**src/rtl/multicycle_control_pkg.sv**
```systemverilog
// -----------------------------------------------------------------------------
// multicycle_control_pkg
//   Shared constants for the MIPS multicycle control path: opcodes, ALUop
//   codes, PC-source and ALU-B select codes, and the control FSM state codes.
//   Also used by alu_control and the datapath so all agree on encodings.
// -----------------------------------------------------------------------------
package multicycle_control_pkg;

    // IR[31:26] opcodes
    localparam logic [5:0] OP_RTYPE = 6'b000000;
    localparam logic [5:0] OP_LW    = 6'b100011;
    localparam logic [5:0] OP_SW    = 6'b101011;
    localparam logic [5:0] OP_BEQ   = 6'b000100;
    localparam logic [5:0] OP_BNE   = 6'b000101;
    localparam logic [5:0] OP_ADDI  = 6'b001000;
    localparam logic [5:0] OP_ORI   = 6'b001101;
    localparam logic [5:0] OP_J     = 6'b000010;

    // ALUop codes consumed by alu_control
    localparam logic [1:0] ALUOP_ADD  = 2'b00;
    localparam logic [1:0] ALUOP_SUB  = 2'b01;
    localparam logic [1:0] ALUOP_FUNC = 2'b10;
    localparam logic [1:0] ALUOP_OR   = 2'b11;

    // PC source mux
    localparam logic [1:0] PCSRC_ALU    = 2'b00;
    localparam logic [1:0] PCSRC_ALUOUT = 2'b01;
    localparam logic [1:0] PCSRC_JUMP   = 2'b10;
    localparam logic [1:0] PCSRC_REGA   = 2'b11;

    // ALU B operand mux
    localparam logic [1:0] SRCB_B      = 2'b00;
    localparam logic [1:0] SRCB_FOUR   = 2'b01;
    localparam logic [1:0] SRCB_IMM    = 2'b10;
    localparam logic [1:0] SRCB_IMM_SH = 2'b11;

    // Control FSM states; codes 13..15 are unused
    typedef enum logic [3:0] {
        S_IDLE      = 4'd0,
        S_FETCH     = 4'd1,
        S_DECODE    = 4'd2,
        S_MEM_ADDR  = 4'd3,
        S_MEM_READ  = 4'd4,
        S_MEM_WB    = 4'd5,
        S_MEM_WRITE = 4'd6,
        S_R_EXEC    = 4'd7,
        S_R_WB      = 4'd8,
        S_BRANCH    = 4'd9,
        S_IMM_EXEC  = 4'd10,
        S_IMM_WB    = 4'd11,
        S_JUMP      = 4'd12
    } state_e;

endpackage

```
**src/rtl/multicycle_control.sv**
```systemverilog
// -----------------------------------------------------------------------------
// multicycle_control
//   Main control FSM for the 32-bit MIPS multicycle datapath. Sequences each
//   instruction through fetch/decode/execute/memory/writeback and drives all
//   datapath enables. Outputs are Moore decodes of the state, except pc_write
//   and ir_write which are qualified combinationally by mem_ready, zero, jr.
//
// Ports
//   clk, rst_n      : clock, asynchronous active-low reset
//   opcode          : IR[31:26], stable from DECODE until next FETCH completes
//   zero            : ALU zero flag (branch resolution)
//   jr              : from alu_control, meaningful while alu_op = FUNC
//   mem_ready       : memory access complete (stalls FETCH/MEM_READ/MEM_WRITE)
//   pc_write, pc_source, iord, mem_read, mem_write, ir_write, mem_to_reg,
//   reg_dst, reg_write, alu_src_a, alu_src_b, ext_zero, alu_op : datapath ctl
//   illegal_op      : one-cycle pulse in DECODE for an unsupported opcode
//   state           : current state code, for debug
// -----------------------------------------------------------------------------
module multicycle_control
    import multicycle_control_pkg::*;
(
    input  logic       clk,
    input  logic       rst_n,
    input  logic [5:0] opcode,
    input  logic       zero,
    input  logic       jr,
    input  logic       mem_ready,
    output logic       pc_write,
    output logic [1:0] pc_source,
    output logic       iord,
    output logic       mem_read,
    output logic       mem_write,
    output logic       ir_write,
    output logic       mem_to_reg,
    output logic       reg_dst,
    output logic       reg_write,
    output logic       alu_src_a,
    output logic [1:0] alu_src_b,
    output logic       ext_zero,
    output logic [1:0] alu_op,
    output logic       illegal_op,
    output logic [3:0] state
);

    state_e state_q;
    state_e state_d;

    always_ff @(posedge clk or negedge rst_n) begin
        if (!rst_n) state_q <= S_IDLE;
        else        state_q <= state_d;
    end

    assign state = state_q;

    always_comb begin
        // Everything defaults low; unused codes 13..15 fall back to FETCH.
        state_d    = S_FETCH;
        pc_write   = 1'b0;
        pc_source  = PCSRC_ALU;
        iord       = 1'b0;
        mem_read   = 1'b0;
        mem_write  = 1'b0;
        ir_write   = 1'b0;
        mem_to_reg = 1'b0;
        reg_dst    = 1'b0;
        reg_write  = 1'b0;
        alu_src_a  = 1'b0;
        alu_src_b  = SRCB_B;
        ext_zero   = 1'b0;
        alu_op     = ALUOP_ADD;
        illegal_op = 1'b0;

        case (state_q)
            S_IDLE: state_d = S_FETCH;

            S_FETCH: begin
                // PC+4 computed every cycle, but only committed with the IR
                mem_read  = 1'b1;
                alu_src_b = SRCB_FOUR;
                ir_write  = mem_ready;
                pc_write  = mem_ready;
                state_d   = mem_ready ? S_DECODE : S_FETCH;
            end

            S_DECODE: begin
                // Speculatively compute branch target into ALUOut
                alu_src_b = SRCB_IMM_SH;
                case (opcode)
                    OP_LW, OP_SW:    state_d = S_MEM_ADDR;
                    OP_RTYPE:        state_d = S_R_EXEC;
                    OP_BEQ, OP_BNE:  state_d = S_BRANCH;
                    OP_ADDI, OP_ORI: state_d = S_IMM_EXEC;
                    OP_J:            state_d = S_JUMP;
                    default: begin
                        illegal_op = 1'b1;
                        state_d    = S_FETCH;
                    end
                endcase
            end

            S_MEM_ADDR: begin
                alu_src_a = 1'b1;
                alu_src_b = SRCB_IMM;
                state_d   = (opcode == OP_LW) ? S_MEM_READ : S_MEM_WRITE;
            end

            S_MEM_READ: begin
                mem_read = 1'b1;
                iord     = 1'b1;
                state_d  = mem_ready ? S_MEM_WB : S_MEM_READ;
            end

            S_MEM_WB: begin
                reg_write  = 1'b1;
                mem_to_reg = 1'b1;
                state_d    = S_FETCH;
            end

            S_MEM_WRITE: begin
                mem_write = 1'b1;
                iord      = 1'b1;
                state_d   = mem_ready ? S_FETCH : S_MEM_WRITE;
            end

            S_R_EXEC: begin
                alu_src_a = 1'b1;
                alu_op    = ALUOP_FUNC;
                // jr resolves here: load PC from register A, skip writeback
                if (jr) begin
                    pc_write  = 1'b1;
                    pc_source = PCSRC_REGA;
                    state_d   = S_FETCH;
                end else begin
                    state_d   = S_R_WB;
                end
            end

            S_R_WB: begin
                reg_write = 1'b1;
                reg_dst   = 1'b1;
                state_d   = S_FETCH;
            end

            S_BRANCH: begin
                alu_src_a = 1'b1;
                alu_op    = ALUOP_SUB;
                pc_source = PCSRC_ALUOUT;
                // beq taken on zero, bne taken on !zero
                pc_write  = zero ^ (opcode == OP_BNE);
                state_d   = S_FETCH;
            end

            S_IMM_EXEC: begin
                alu_src_a = 1'b1;
                alu_src_b = SRCB_IMM;
                if (opcode == OP_ORI) begin
                    alu_op   = ALUOP_OR;
                    ext_zero = 1'b1;
                end
                state_d = S_IMM_WB;
            end

            S_IMM_WB: begin
                reg_write = 1'b1;
                state_d   = S_FETCH;
            end

            S_JUMP: begin
                pc_write  = 1'b1;
                pc_source = PCSRC_JUMP;
                state_d   = S_FETCH;
            end

            default: state_d = S_FETCH;
        endcase
    end

endmodule

```
**config.mk**
```make
export PLATFORM = asap7
export DESIGN_NAME = multicycle_control
export DESIGN_NICKNAME = d
export VERILOG_FILES = /design/src/rtl/multicycle_control_pkg.sv /design/src/rtl/multicycle_control.sv
export SDC_FILE = /design/constraint.sdc
export NUM_CORES = 1
export LEC_CHECK = 0
export CORE_MARGIN = 1
export CORE_UTILIZATION = 45
export CORNER = BC
export DETAILED_ROUTE_END_ITERATION = 6
export DONT_BUFFER_PORTS = 1
export PLACE_DENSITY = 0.73
export SLEW_MARGIN = 20
export SYNTH_ARGS = -nofsm -noshare
export SYNTH_HDL_FRONTEND = slang
export SYNTH_SLANG_ARGS = --single-unit
```
**constraint.sdc**
```tcl
# times in ps, capacitances in fF
create_clock -name clk -period 200 [get_ports clk]
set_input_delay 20 -clock clk [delete_from_list [all_inputs] [get_ports clk]]
set_output_delay 20 -clock clk [all_outputs]
set_load 5 [all_outputs]
```
Word-level counts from Yosys, hierarchy flattened
Index checks and enable logic that the tools add are counted.
- eq/ne operators: 19
- muxes and demuxes: 26
- bitwise gates (word level): 1
- reductions and logical operators: 10
- operators by type and width (operator ; count):
    case mux 4 bit (7 select lines) ; 1
    == test 4 bit, second input constant ; 5
    case mux 4 bit (5 select lines) ; 1
    case mux 2 bit (3 select lines) ; 3
    == test 4 x 3 -> 1 bit, second input constant ; 4
    2-to-1 mux 1 bit ; 14
    == test 6 x 3 -> 1 bit, second input constant ; 2
    == test 6 x 4 -> 1 bit, second input constant ; 2
    == test 6 bit, second input constant ; 2
    OR reduction 2 bit ; 6
    == test 4 x 2 -> 1 bit, second input constant ; 2
    2-to-1 mux 2 bit ; 4
    OR reduction 8 bit ; 1
    == test 6 x 2 -> 1 bit, second input constant ; 1
    zero test 6 bit ; 1
    == test 4 x 1 -> 1 bit, second input constant ; 1
    2-to-1 mux 4 bit ; 1
    case mux 1 bit (4 select lines) ; 1
    OR reduction 4 bit ; 1
    2-to-1 mux 3 bit ; 1
    OR reduction 3 bit ; 1
    XOR 1 bit ; 1
- register bits after elaboration: 4
- bits of input ports: 11
- output and inout port bits: 21
- word-level logic and storage cells: 57

Depth between registers and ports, before layout
Gate-level depths: netlist of the first run.
- depth in word-level cells: 4
- depth in mapped cells: 5
- gate-level depth less buffers: 4

Worst setup path before layout of the first run
No wires, ideal clock.
- path type: register -> output
- start point: register state_q[0] (netlist: state[0])
- end point: output pc_write
- data arrival time: 149.0 ps
- data required time: 180.0 ps
- slack: 31.0 ps
- stages on the path, launching flop included: 6
- buffers on the path: 1
- cells stage by stage: DFFASRHQNx1 BUFx6f INVx8 AND2x2 AND4x2 AO211x2
- cells in the longest elaborated chain, start to end: 2
- RTL lines (item ; RTL line ; text):
    start: declaration ; multicycle_control.sv:45 ; state_e state_q;
    start signal: assignment ; multicycle_control.sv:50 ; else state_q <= state_d;
    == test 4 bit (tied with other cells) ; multicycle_control.sv:73 ; case (state_q)
    case mux 1 bit (4 select lines) * ; multicycle_control.sv:73 ;
    end: declaration ; multicycle_control.sv:28 ; output logic pc_write,
Every way passes the cells marked *; elsewhere a longest branch is shown, timed or not.

Worst setup path after layout of the first run
- start point: register state_q[2] (netlist: state[2])
- end point: output iord
- cells in the longest elaborated chain, start to end: 3
- RTL lines (item ; RTL line ; text):
    == test 4 x 3 -> 1 bit ; multicycle_control.sv:73 ;
    OR reduction 2 bit (no line) * ; -- ;
    2-to-1 mux 1 bit * ; multicycle_control.sv:73 ;
    end: declaration ; multicycle_control.sv:30 ; output logic iord,
Marked as above.

==> metrics.csv, run 1 <==
stage,metric,value,unit
status,status,"finished, final reports clean",
sta,worst_slew_pin_slew,67.22,ps
grt,grt-ovfl-total,0,
worst_setup_path,cpLargestDelayFamily,flip-flops,
floorplan,core,22.31,µm²
worst_setup_path,cp-start-kind,flip-flop,
worst_setup_path,path_class,reg2out,
floorplan,die-area,47.42,µm²
layout,nFillCells,134,
worst_setup_path,required,180,ps
detailed_routing,avgRoutedWirePerCell,1.816,µm
pwr,powerDensity,36510,nW/µm²
detailed_routing,wl_m3,125,µm
sta,tns,0,ps
logic_synthesis,synthAdderAreaFrac,0,
sta,fin_crit_sh,0.9696,
grt,grt_usage,0.06681,
placement,place_congestion,0.5007,
worst_setup_path,end_kind,primary output,
worst_setup_path,max_stage_delay,65,ps
sta,rsz0062_at_grt,no,
sta,finalCriticalPeriod,193.9,ps
worst_setup_path,crit_buf_inv,2,
logic_synthesis,synth_comb_area_leader,simple AND/OR/NAND/NOR gates,
detailed_routing,drc,0,
pwr,leakage,8.279,nW
placement,port_buffers,0,
sta,finClkSkew,1.172,ps
grt,grt_pass1_wl,413,µm
clocking,worstSkewPairLatency,26,ps
logic_synthesis,yosys.area_share.simple,0.3582,
detailed_routing,ant_nets,0,
worst_setup_path,crit_fanout,11,
floorplan,chipWidth,6.886,µm
clocking,path_clk_slew,8,ps
clocking,clockBufferDepth,2,
layout,stdcell_count,147,
placement,numPlacedInstances,133,
logic_synthesis,synthXorXnorAreaFrac,0.04478,
logic_synthesis,synth_area,10.75,µm²
floorplan,die_h,6.886,µm
detailed_routing,routed_wl,267,µm
sta,max_clock_freq,5.157,GHz
clocking,cts_buffers,3,
logic_synthesis,synth_compound_area_frac,0.2985,
flow_run,drv_cap,0,
hold_path,min_path_type,in2reg,
detailed_routing,num_vias,1005,
sta,hold_violations,0,
logic_synthesis,synth_warnings,1,
detailed_routing,route.m4.wl,39,µm
detailed_routing,highest_layer,M5,
clocking,clkSinkCount,4,
logic_synthesis,synthArstFlopShare,1.000,
sta,setup_viol,0,
pwr,vdd_drop_max,11.57,mV
layout,drive_gt1_frac,0.4956,
worst_setup_path,crit_path_top_delay_cell,DFFASRHQNx1,
detailed_routing,viasPerCell,6.837,
logic_synthesis,ys_seq_elements,4,
logic_synthesis,yosysSeqAreaShare,0.1411,
layout,largest_register_ffs,4,
sta,drv_slew,0,
detailed_routing,drtIter0Drc,8,
logic_synthesis,syn_avg_cell_area,0.1143,µm²
detailed_routing,drt_pass1_iterations,2,
clocking,clockRootBuffer,BUFx2,
logic_synthesis,synth_ff_type,DFFASRHQNx1,
clocking,cts_tree,done,
floorplan,io_pins,32,
sta,whs,9.481,ps
logic_synthesis,ys_types,35,
logic_synthesis,synth_top_area_frac,0.1411,
grt,grt_max_degree,16,
detailed_routing,wl_m2,86,µm
floorplan,rows,17,
layout,diodes,0,
floorplan,initial_core_util,0.4817,
pwr,p_total,0.0004806,W
worst_setup_path,critPathArrivalTime,174,ps
sta,relSlewSlack,0.7899,
worst_setup_path,path_cells,INVx2 > BUFx3 > AND3x1,
placement,place_hpwl,200.1,µm
logic_synthesis,yosysTopAreaCell,DFFASRHQNx1,
logic_synthesis,syn_inst,94,
clocking,h-tree-depth,1,
grt,grt_pass1_vias,906,
logic_synthesis,ys_top_cells_by_area,"DFFASRHQNx1 14%, AND2x2 8.1%, BUFx6f 6.8%",
layout,area_delta_synth_final,22.53,%
layout,finalNetCount,126,
## power breakdown
part            total, W  internal, W  switching, W
registers      0.0000544    0.0000415     0.0000129
logic           0.000394     0.000167      0.000227
clock network  0.0000326    0.0000197     0.0000129
## cell usage in the layout, fill, tap and decap left out, types with 2 or more instances in the layout
cell type	n
BUFx6f	5
DFFASRHQNx1	4
OA21x2	6
OR3x1	5
AND4x2	2
BUFx3	11
AND5x1	2
NOR2x1	6
OA211x2	3
INVx1	8
AOI21x1	3
AO21x1	2
OR4x1	2
BUFx2	7
XOR2x2	3
AO32x1	3
AND3x1	7
TIEHIx1	4
AND2x2	10
NAND2x1	3
INVx2	3
## kinds of logic after synthesis
group / after synthesis
buffers and inverters: 20
AOI/OAI and AO/OA: 25
xor gates and xnor gates: 3
other: 1
and+or+nand+nor: 41
DFF: 4
## layout make-up
type / count / area [µm²] / area share
multi-input cells: 69 / 7.538 / 0.5725
well taps: 34 / 0.9914 / 0.07530
repair buffers: 20 / 1.983 / 0.1506
flip-flops and latches: 4 / 1.516 / 0.1152
tie cells: 4 / 0.1750 / 0.01329
inverters: 13 / 0.7436 / 0.05648
clock buffers: 3 / 0.2187 / 0.01661
## routing by layer
metal / up-vias / GRT usage
M1: 374 / -
M2: 519 / 0.1365
M3: 92 / 0.1238
M4: 20 / 0.03945
M5: 0 / 0.02977
M6: 0 / 0
M7: - / 0
## per-stage QoR
step	utilization	worst slack (ps)	instance area, µm²
final	0.5902	6.089	13.17
after global routing	0.5902	1.333	13.17
after CTS	0.5654	4.771	12.61
after detailed placement	0.5294	28.48	11.81
after global placement	0.5294	31.11	11.81
after floorplan	-	31.00	10.88
## synth_stat cells (3+ instances only)
library cell	count
AND2x2	10
AND3x1	7
AO32x1	3
AOI21x1	3
BUFx6f	5
DFFASRHQNx1	4
INVx1	8
INVx2	3
NAND2x1	3
NOR2x1	6
OA211x2	3
OA21x2	6
OR3x1	5
XOR2x2	3
## path summary, 6_finish.rpt
kind | from | end | slack [ps] | depth (start not counted)
min in group asynchronous | rst_n | state[3] | 10 | 3
worst min-delay path | jr | state[3] | 9 | 2
worst min register to register | state[3] | state[2] | 68 | 3
max in group asynchronous | rst_n | state[1] | 163 | 4
worst max-delay path | state[2] | iord | 6 | 3
worst max register to register | state[2] | state[1] | 29 | 4
## timing repair
item	4_1_cts	5_1_grt
resized for setup	0	0
gates cloned	0	0
setup buffers	2	5
hold buffers	4	0
pin swaps	0	0
endpoints found under the hold margin	4	0
endpoints found under the setup margin	2	2
(Power assumes the default switching activity.)
==> run 2: changes to the inputs <==
--- a/config.mk
+++ b/config.mk
@@ -10,7 +10,7 @@
 export CORNER = BC
 export DETAILED_ROUTE_END_ITERATION = 6
 export DONT_BUFFER_PORTS = 1
-export PLACE_DENSITY = 0.73
+export PLACE_DENSITY = 0.61
 export SLEW_MARGIN = 20
 export SYNTH_ARGS = -nofsm -noshare
 export SYNTH_HDL_FRONTEND = slang
==> run 2 against run 1 <==
The flow now finishes with violations (hold timing). Non-clock buffer count is 8 lower. Final area is 6.0% lower. Die area stayed put. Clock-buffer cell count stayed put. Combinational power is 9.1% lower. Sequential power is 2% higher. Flip-flop and latch count stayed put. Critical path depth is 2 higher. Clock power is 3% lower. Largest power group unchanged. Highest routed layer unchanged.
==> metrics.csv, run 2 (synthesis gave the netlist of run 1 again) <==
stage,metric,value,unit,change
status,status,finished with violations,,"was finished, final reports clean"
status,violations,hold timing,,
sta,worst_slew_pin_slew,67.91,ps,was 67.22 ps
grt,grt_usage,0.06184,,was 0.06681
floorplan,initial_core_util,0.4817,,unchanged
detailed_routing,viasPerCell,6.993,,was 6.837
worst_setup_path,cp-start-kind,flip-flop,,unchanged
layout,most-common-layout-cells,"10 x AND2x2, 8 x INVx1, 7 x AND3x1, 7 x BUFx3",,"was 11 x BUFx3, 10 x AND2x2, 8 x INVx1"
grt,grt_pass1_wl,393,µm,was 413 µm
worst_setup_path,cpLargestDelayFamily,simple AND/OR/NAND/NOR gates,,was flip-flops
worst_setup_path,crit_buf_inv,2,,unchanged
floorplan,core,22.31,µm²,unchanged
sta,max_clock_freq,5.129,GHz,was 5.157 GHz
worst_setup_path,crit_fanout,15,,was 11
worst_setup_path,critPathArrivalTime,175,ps,was 174 ps
sta,rsz0062_at_grt,no,,unchanged
sta,hold_violations,2,,was 0
worst_setup_path,critPathLaunch,state[0],,was state[2]
clocking,path_clk_slew,7,ps,was 8 ps
detailed_routing,route.m4.wl,32,µm,was 39 µm
sta,relSlewSlack,0.7878,,was 0.7899
detailed_routing,drt_pass1_iterations,2,,unchanged
pwr,switching_share,0.5432,,was 0.5253
layout,drive_gt1_frac,0.4571,,was 0.4956
worst_setup_path,r2r-start,state[2],,unchanged
clocking,clkSinkCount,4,,unchanged
detailed_routing,drc,0,,unchanged
clocking,clockBufferDepth,2,,unchanged
pwr,vdd_drop_max,10.96,mV,was 11.57 mV
pwr,leakage,7.401,nW,was 8.279 nW
placement,pre_cts_slack,26.60,ps,was 28.48 ps
grt,grt_pass1_vias,906,,unchanged
clocking,clockRootBuffer,BUFx2,,unchanged
pwr,clockPowerShare,0.071,,was 0.068
detailed_routing,avgRoutedWirePerCell,1.734,µm,was 1.816 µm
sta,setup_viol,0,,unchanged
floorplan,rows,17,,unchanged
sta,whs,-0.04273,ps,was 9.481 ps
pwr,intPower,0.0002031,W,was 0.0002281 W
clocking,cts_tree,done,,unchanged
placement,port_buffers,0,,unchanged
worst_setup_path,path_cells,BUFx6f > INVx8 > AND2x2 > AND4x2 > AO211x2,,was INVx2 > BUFx3 > AND3x1
pwr,power.share.combinational,0.805,,was 0.819
worst_setup_path,required,180,ps,about the same
sta,setup_slack,5.044,ps,was 6.089 ps
detailed_routing,drtIter0Drc,25,,was 8
flow_run,drv_cap,0,,unchanged
detailed_routing,wl_m2,77,µm,was 86 µm
floorplan,die_h,6.886,µm,unchanged
clocking,h-tree-depth,1,,unchanged
layout,largest_register_ffs,4,,unchanged
sta,drv_slew,0,,unchanged
detailed_routing,routed_wl,241,µm,was 267 µm
clocking,cts_buffers,3,,unchanged
pwr,powerDensity,35920,nW/µm²,"was 36,510 nW/µm²"
detailed_routing,num_vias,972,,"was 1,005"
placement,place_hpwl,190.3,µm,was 200.1 µm
layout,layout_commonest_cell,AND2x2,,was BUFx3
detailed_routing,ant_nets,0,,unchanged
worst_setup_path,path_class,reg2out,,unchanged
grt,grt-ovfl-total,0,,unchanged
worst_setup_path,end_kind,primary output,,unchanged
worst_setup_path,max_stage_delay,41,ps,was 65 ps
layout,finalNetCount,118,,was 126
grt,grt_max_degree,16,,unchanged
floorplan,io_pins,32,,unchanged
floorplan,chipWidth,6.886,µm,unchanged
sta,finalCriticalPeriod,195.0,ps,was 193.9 ps
sta,tns,0,ps,unchanged
sta,finClkSkew,1.160,ps,was 1.172 ps
layout,diodes,0,,unchanged
placement,place_congestion,0.5179,,was 0.5007
pwr,power.switching,0.0002415,W,was 0.0002525 W
hold_path,min_path_type,in2async,,was in2reg
floorplan,die-area,47.42,µm²,unchanged
clocking,worstSkewPairLatency,25,ps,was 26 ps
sta,fin_crit_sh,0.9748,,was 0.9696
pwr,seqPwrFrac,0.124,,was 0.113
layout,area_delta_synth_final,15.20,%,was 22.53%
worst_setup_path,crit_path_top_delay_cell,DFFASRHQNx1,,unchanged
detailed_routing,wl_m3,112,µm,was 125 µm
## run 2: worst paths after layout
path	endpoint	slack [ps]	cells past startpoint
worst min register to register	state[2]	62	1
worst min-delay path	state[2]	-0.04	2
max in group asynchronous	state[0]	189	2
worst max-delay path	pc_write	5	5
min in group clk	state[3]	11	2
worst max register to register	state[1]	31	4
## run 2: final cells by class
type                       instances  area (µm²)
clock buffer                       3      0.2187
fill                             144       9.929
inverter                          13      0.7436
multi-input combinational         69       7.538
sequential                         4       1.516
tap                               34      0.9914
tie                                4      0.1750
timing repair buffer              12       1.196
## run 2: timing repair
action / in CTS / in global routing
hold buffers: 2 / 0
endpoints found under the hold margin: 4 / 0
endpoints found under the setup margin: 1 / 5
resized for setup: 1 / 2
setup buffers: 0 / 1
## run 2: metal layers
| layer | GRT usage | part of all wire | up-vias |
|---|---|---|---|
| M1 | - | - | 358 |
| M2 | 0.1277 | 0.32 | 509 |
| M3 | 0.1133 | 0.46 | 88 |
| M4 | 0.02487 | 0.13 | 17 |
| M5 | 0.03940 | 0.075 | 0 |
| M6 | 0 | 0 | 0 |
| M7 | 0 | 0 | - |
## run 2: power groups by stage
stage | logic, W | clock network (W) | registers [W]
after global routing | 0.000369 | 0.0000322 | 0.0000561
after global placement | 0.000334 | 0 | 0.0000642
after CTS | 0.000338 | 0.0000315 | 0.0000646
after detailed placement | 0.000335 | 0 | 0.0000644
after floorplan | 0.000325 | 0 | 0.0000515
final | 0.000358 | 0.0000315 | 0.0000553
## run 2: per-stage QoR
step           total power, W  instances    util  area, µm²
2_1_floorplan       0.0003768         97       -      10.88
3_3_place_gp        0.0003986        133  0.5294      11.81
3_5_place_dp        0.0003991        133  0.5294      11.81
4_1_cts             0.0004344        138  0.5471      12.20
5_1_grt             0.0004570        139  0.5549      12.38
6_report            0.0004446        139  0.5549      12.38
## run 2: worst reg2reg max path, delay by kind of cell (launching register included)
family | cells | stage delay (ps)
AO/OA/AOI/OAI | 2 | 38
AND/OR/NAND/NOR | 1 | 25
flip-flops | 1 | 65
buffers and inverters | 1 | 28
==> run 3: changes to the inputs <==
--- a/config.mk
+++ b/config.mk
@@ -5,12 +5,14 @@
 export SDC_FILE = /design/constraint.sdc
 export NUM_CORES = 1
 export LEC_CHECK = 0
+export BUFFER_PORTS_ARGS = -buffer_cell BUFx2_ASAP7_75t_R
+export CELL_PAD_IN_SITES_DETAIL_PLACEMENT = 0
+export CELL_PAD_IN_SITES_GLOBAL_PLACEMENT = 2
 export CORE_MARGIN = 1
-export CORE_UTILIZATION = 45
+export CORE_UTILIZATION = 29
 export CORNER = BC
 export DETAILED_ROUTE_END_ITERATION = 6
-export DONT_BUFFER_PORTS = 1
-export PLACE_DENSITY = 0.61
+export PLACE_DENSITY = 0.79
 export SLEW_MARGIN = 20
 export SYNTH_ARGS = -nofsm -noshare
 export SYNTH_HDL_FRONTEND = slang
==> run 3 against run 2 <==
The run now ends clean. Sequential share of layout area fell by 2.3 points. First-iteration DRC count is 40% higher. Final area grew 23%. Register-to-register slack better by 13 ps. Clock power hardly changed. Non-clock buffer count grew 34. Combinational power rose by 26%. Largest power group unchanged.
==> metrics.csv, run 3 (synthesis gave the netlist of run 1 again) <==
stage,metric,value,unit,change
floorplan,core,35.93,µm²,was 22.31 µm²
status,status,"finished, final reports clean",,was finished with violations
detailed_routing,viasPerCell,5.727,,was 6.993
grt,grt_pass1_wl,453,µm,was 393 µm
clocking,cts_tree,done,,unchanged
worst_setup_path,end_kind,primary output,,unchanged
sta,fin_crit_sh,0.9750,,was 0.9748
pwr,p_total,0.0005304,W,was 0.0004446 W
layout,most-common-layout-cells,"36 x BUFx2, 10 x AND2x2, 9 x BUFx3",,"was 10 x AND2x2, 8 x INVx1, 7 x AND3x1, 7 x BUFx3"
worst_setup_path,crit_buf_inv,3,,was 2
grt,grt-ovfl-total,0,,unchanged
worst_setup_path,required,180,ps,about the same
detailed_routing,drt_pass1_iterations,3,,was 2
worst_setup_path,crit_fanout,7,,was 15
detailed_routing,ant_nets,0,,unchanged
floorplan,die-area,65.40,µm²,was 47.42 µm²
sta,worst_slew_pin_slew,36.39,ps,was 67.91 ps
placement,place_hpwl,223,µm,was 190.3 µm
sta,drv_slew,0,,unchanged
clocking,clockRootBuffer,BUFx2,,unchanged
sta,hold_violations,0,,was 2
detailed_routing,avgRoutedWirePerCell,1.574,µm,was 1.734 µm
detailed_routing,routed_wl,288,µm,was 241 µm
placement,place_congestion,0.4717,,was 0.5179
layout,diodes,0,,unchanged
layout,largest_register_ffs,4,,unchanged
sta,relSlewSlack,0.8863,,was 0.7878
sta,finalCriticalPeriod,195.0,ps,about the same
layout,nFillCells,193,,was 144
layout,area_delta_synth_final,42.07,%,was 15.20%
worst_setup_path,critPathArrivalTime,175,ps,about the same
worst_setup_path,crit_top_cell,BUFx6f,,
clocking,path_clk_slew,7,ps,about the same
sta,setup_viol,0,,unchanged
grt,grt_pass1_vias,1006,,was 906
clocking,worstSkewPairLatency,25,ps,about the same
pwr,vdd_drop_max,5.593,mV,was 10.96 mV
floorplan,initial_core_util,0.2991,,was 0.4817
hold_path,min_path_type,in2async,,unchanged
layout,layout_commonest_cell,BUFx2,,was AND2x2
grt,grt_usage,0.05413,,was 0.06184
floorplan,io_pins,32,,unchanged
grt,grt_max_degree,11,,was 16
worst_setup_path,path_class,reg2out,,unchanged
worst_setup_path,cp-start-kind,flip-flop,,unchanged
clocking,clkSinkCount,4,,unchanged
pwr,powerDensity,34750,nW/µm²,"was 35,920 nW/µm²"
clocking,h-tree-depth,1,,unchanged
sta,rsz0062_at_grt,no,,unchanged
detailed_routing,num_vias,1048,,was 972
detailed_routing,drc,0,,unchanged
sta,tns,0,ps,unchanged
pwr,leakage,9.432,nW,was 7.401 nW
layout,finalNetCount,152,,was 118
worst_setup_path,path_cells,BUFx6f > BUFx6f > OR3x2 > NOR2x1 > AO21x1 > BUFx2,,was BUFx6f > INVx8 > AND2x2 > AND4x2 > AO211x2
worst_setup_path,cpLargestDelayFamily,buffers and inverters,,was simple AND/OR/NAND/NOR gates
floorplan,rows,22,,was 17
floorplan,die_h,8.087,µm,was 6.886 µm
worst_setup_path,crit_path_top_delay_cell,DFFASRHQNx1,,unchanged
sta,max_clock_freq,5.128,GHz,was 5.129 GHz
placement,port_buffers,31,,was 0
clocking,clockBufferDepth,2,,unchanged
clocking,cts_buffers,3,,unchanged
detailed_routing,drtIter0Drc,35,,was 25
placement,numPlacedInstances,171,,was 133
layout,stdcell_count,183,,was 139
floorplan,chipWidth,8.087,µm,was 6.886 µm
sta,whs,12.10,ps,was -0.04273 ps
layout,drive_gt1_frac,0.5971,,was 0.4571
worst_setup_path,max_stage_delay,41,ps,about the same
sta,finClkSkew,1.019,ps,was 1.160 ps
flow_run,drv_cap,0,,unchanged
==> run 3: path summary, 6_finish.rpt <==
| check | slack [ps] | depth (start not counted) | start | end |
|---|---|---|---|---|
| max | 5 | 6 | state[0] | reg_write |
| min | 12 | 3 | rst_n | state[0] |
| max reg2reg | 44 | 5 | state[0] | state[3] |
| min reg2reg | 66 | 2 | state[3] | state[0] |
| max in group asynchronous | 161 | 4 | rst_n | state[1] |
| min in group clk | 27 | 3 | jr | state[3] |
==> run 3: layout make-up <==
type | instances | area (µm²) | share of cell area
Multi-Input combinational cell | 69 | 7.552 | 0.4947
Sequential cell | 4 | 1.516 | 0.09933
Tie cell | 4 | 0.1750 | 0.01146
Timing Repair Buffer | 46 | 3.776 | 0.2474
Clock buffer | 3 | 0.2187 | 0.01433
Inverter | 13 | 0.7436 | 0.04871
Tap cell | 44 | 1.283 | 0.08405
==> run 3: metrics by stage <==
step                      cell area (µm²)  utilization  setup slack [ps]
final                               15.27       0.4249             4.998
after global routing                15.27       0.4249            0.4127
after CTS                           15.15       0.4217             2.335
after detailed placement            14.10       0.3925             25.17
after global placement              14.10       0.3925             26.03
after floorplan                     10.88            -             31.00
==> run 3: where the power goes <==
group / leakage, nW / internal, W / switching, W
Sequential: 0.441 / 0.0000415 / 0.00000615
Combinational: 8.86 / 0.000204 / 0.000247
Clock: 0.130 / 0.0000197 / 0.0000119
Total: 9.43 / 0.000265 / 0.000265
==> run 3: repair_timing <==
| item | in CTS | in global routing |
|---|---|---|
| hold buffers | 3 | 0 |
| setup buffers | 5 | 1 |
| endpoints found under the hold margin | 4 | 0 |
| setup endpoints to repair | 3 | 2 |
| gates resized for setup | 0 | 2 |
==> run 3: worst register-to-register path, stage by stage, from the launching register on <==
cell and delay, ps:
DFFASRHQNx1 41, BUFx6f 20, BUFx6f 17, OR3x2 29
OAI22x1 12, AO221x2 25
==> run 3: routing by layer <==
layer	wire, µm	vias to the layer above	global-route usage
M5	15	0	0.02247
M6	0	0	0
M3	135	66	0.09459
M1	-	426	-
M2	112	535	0.1235
M4	23	21	0.02517
M7	0	-	0
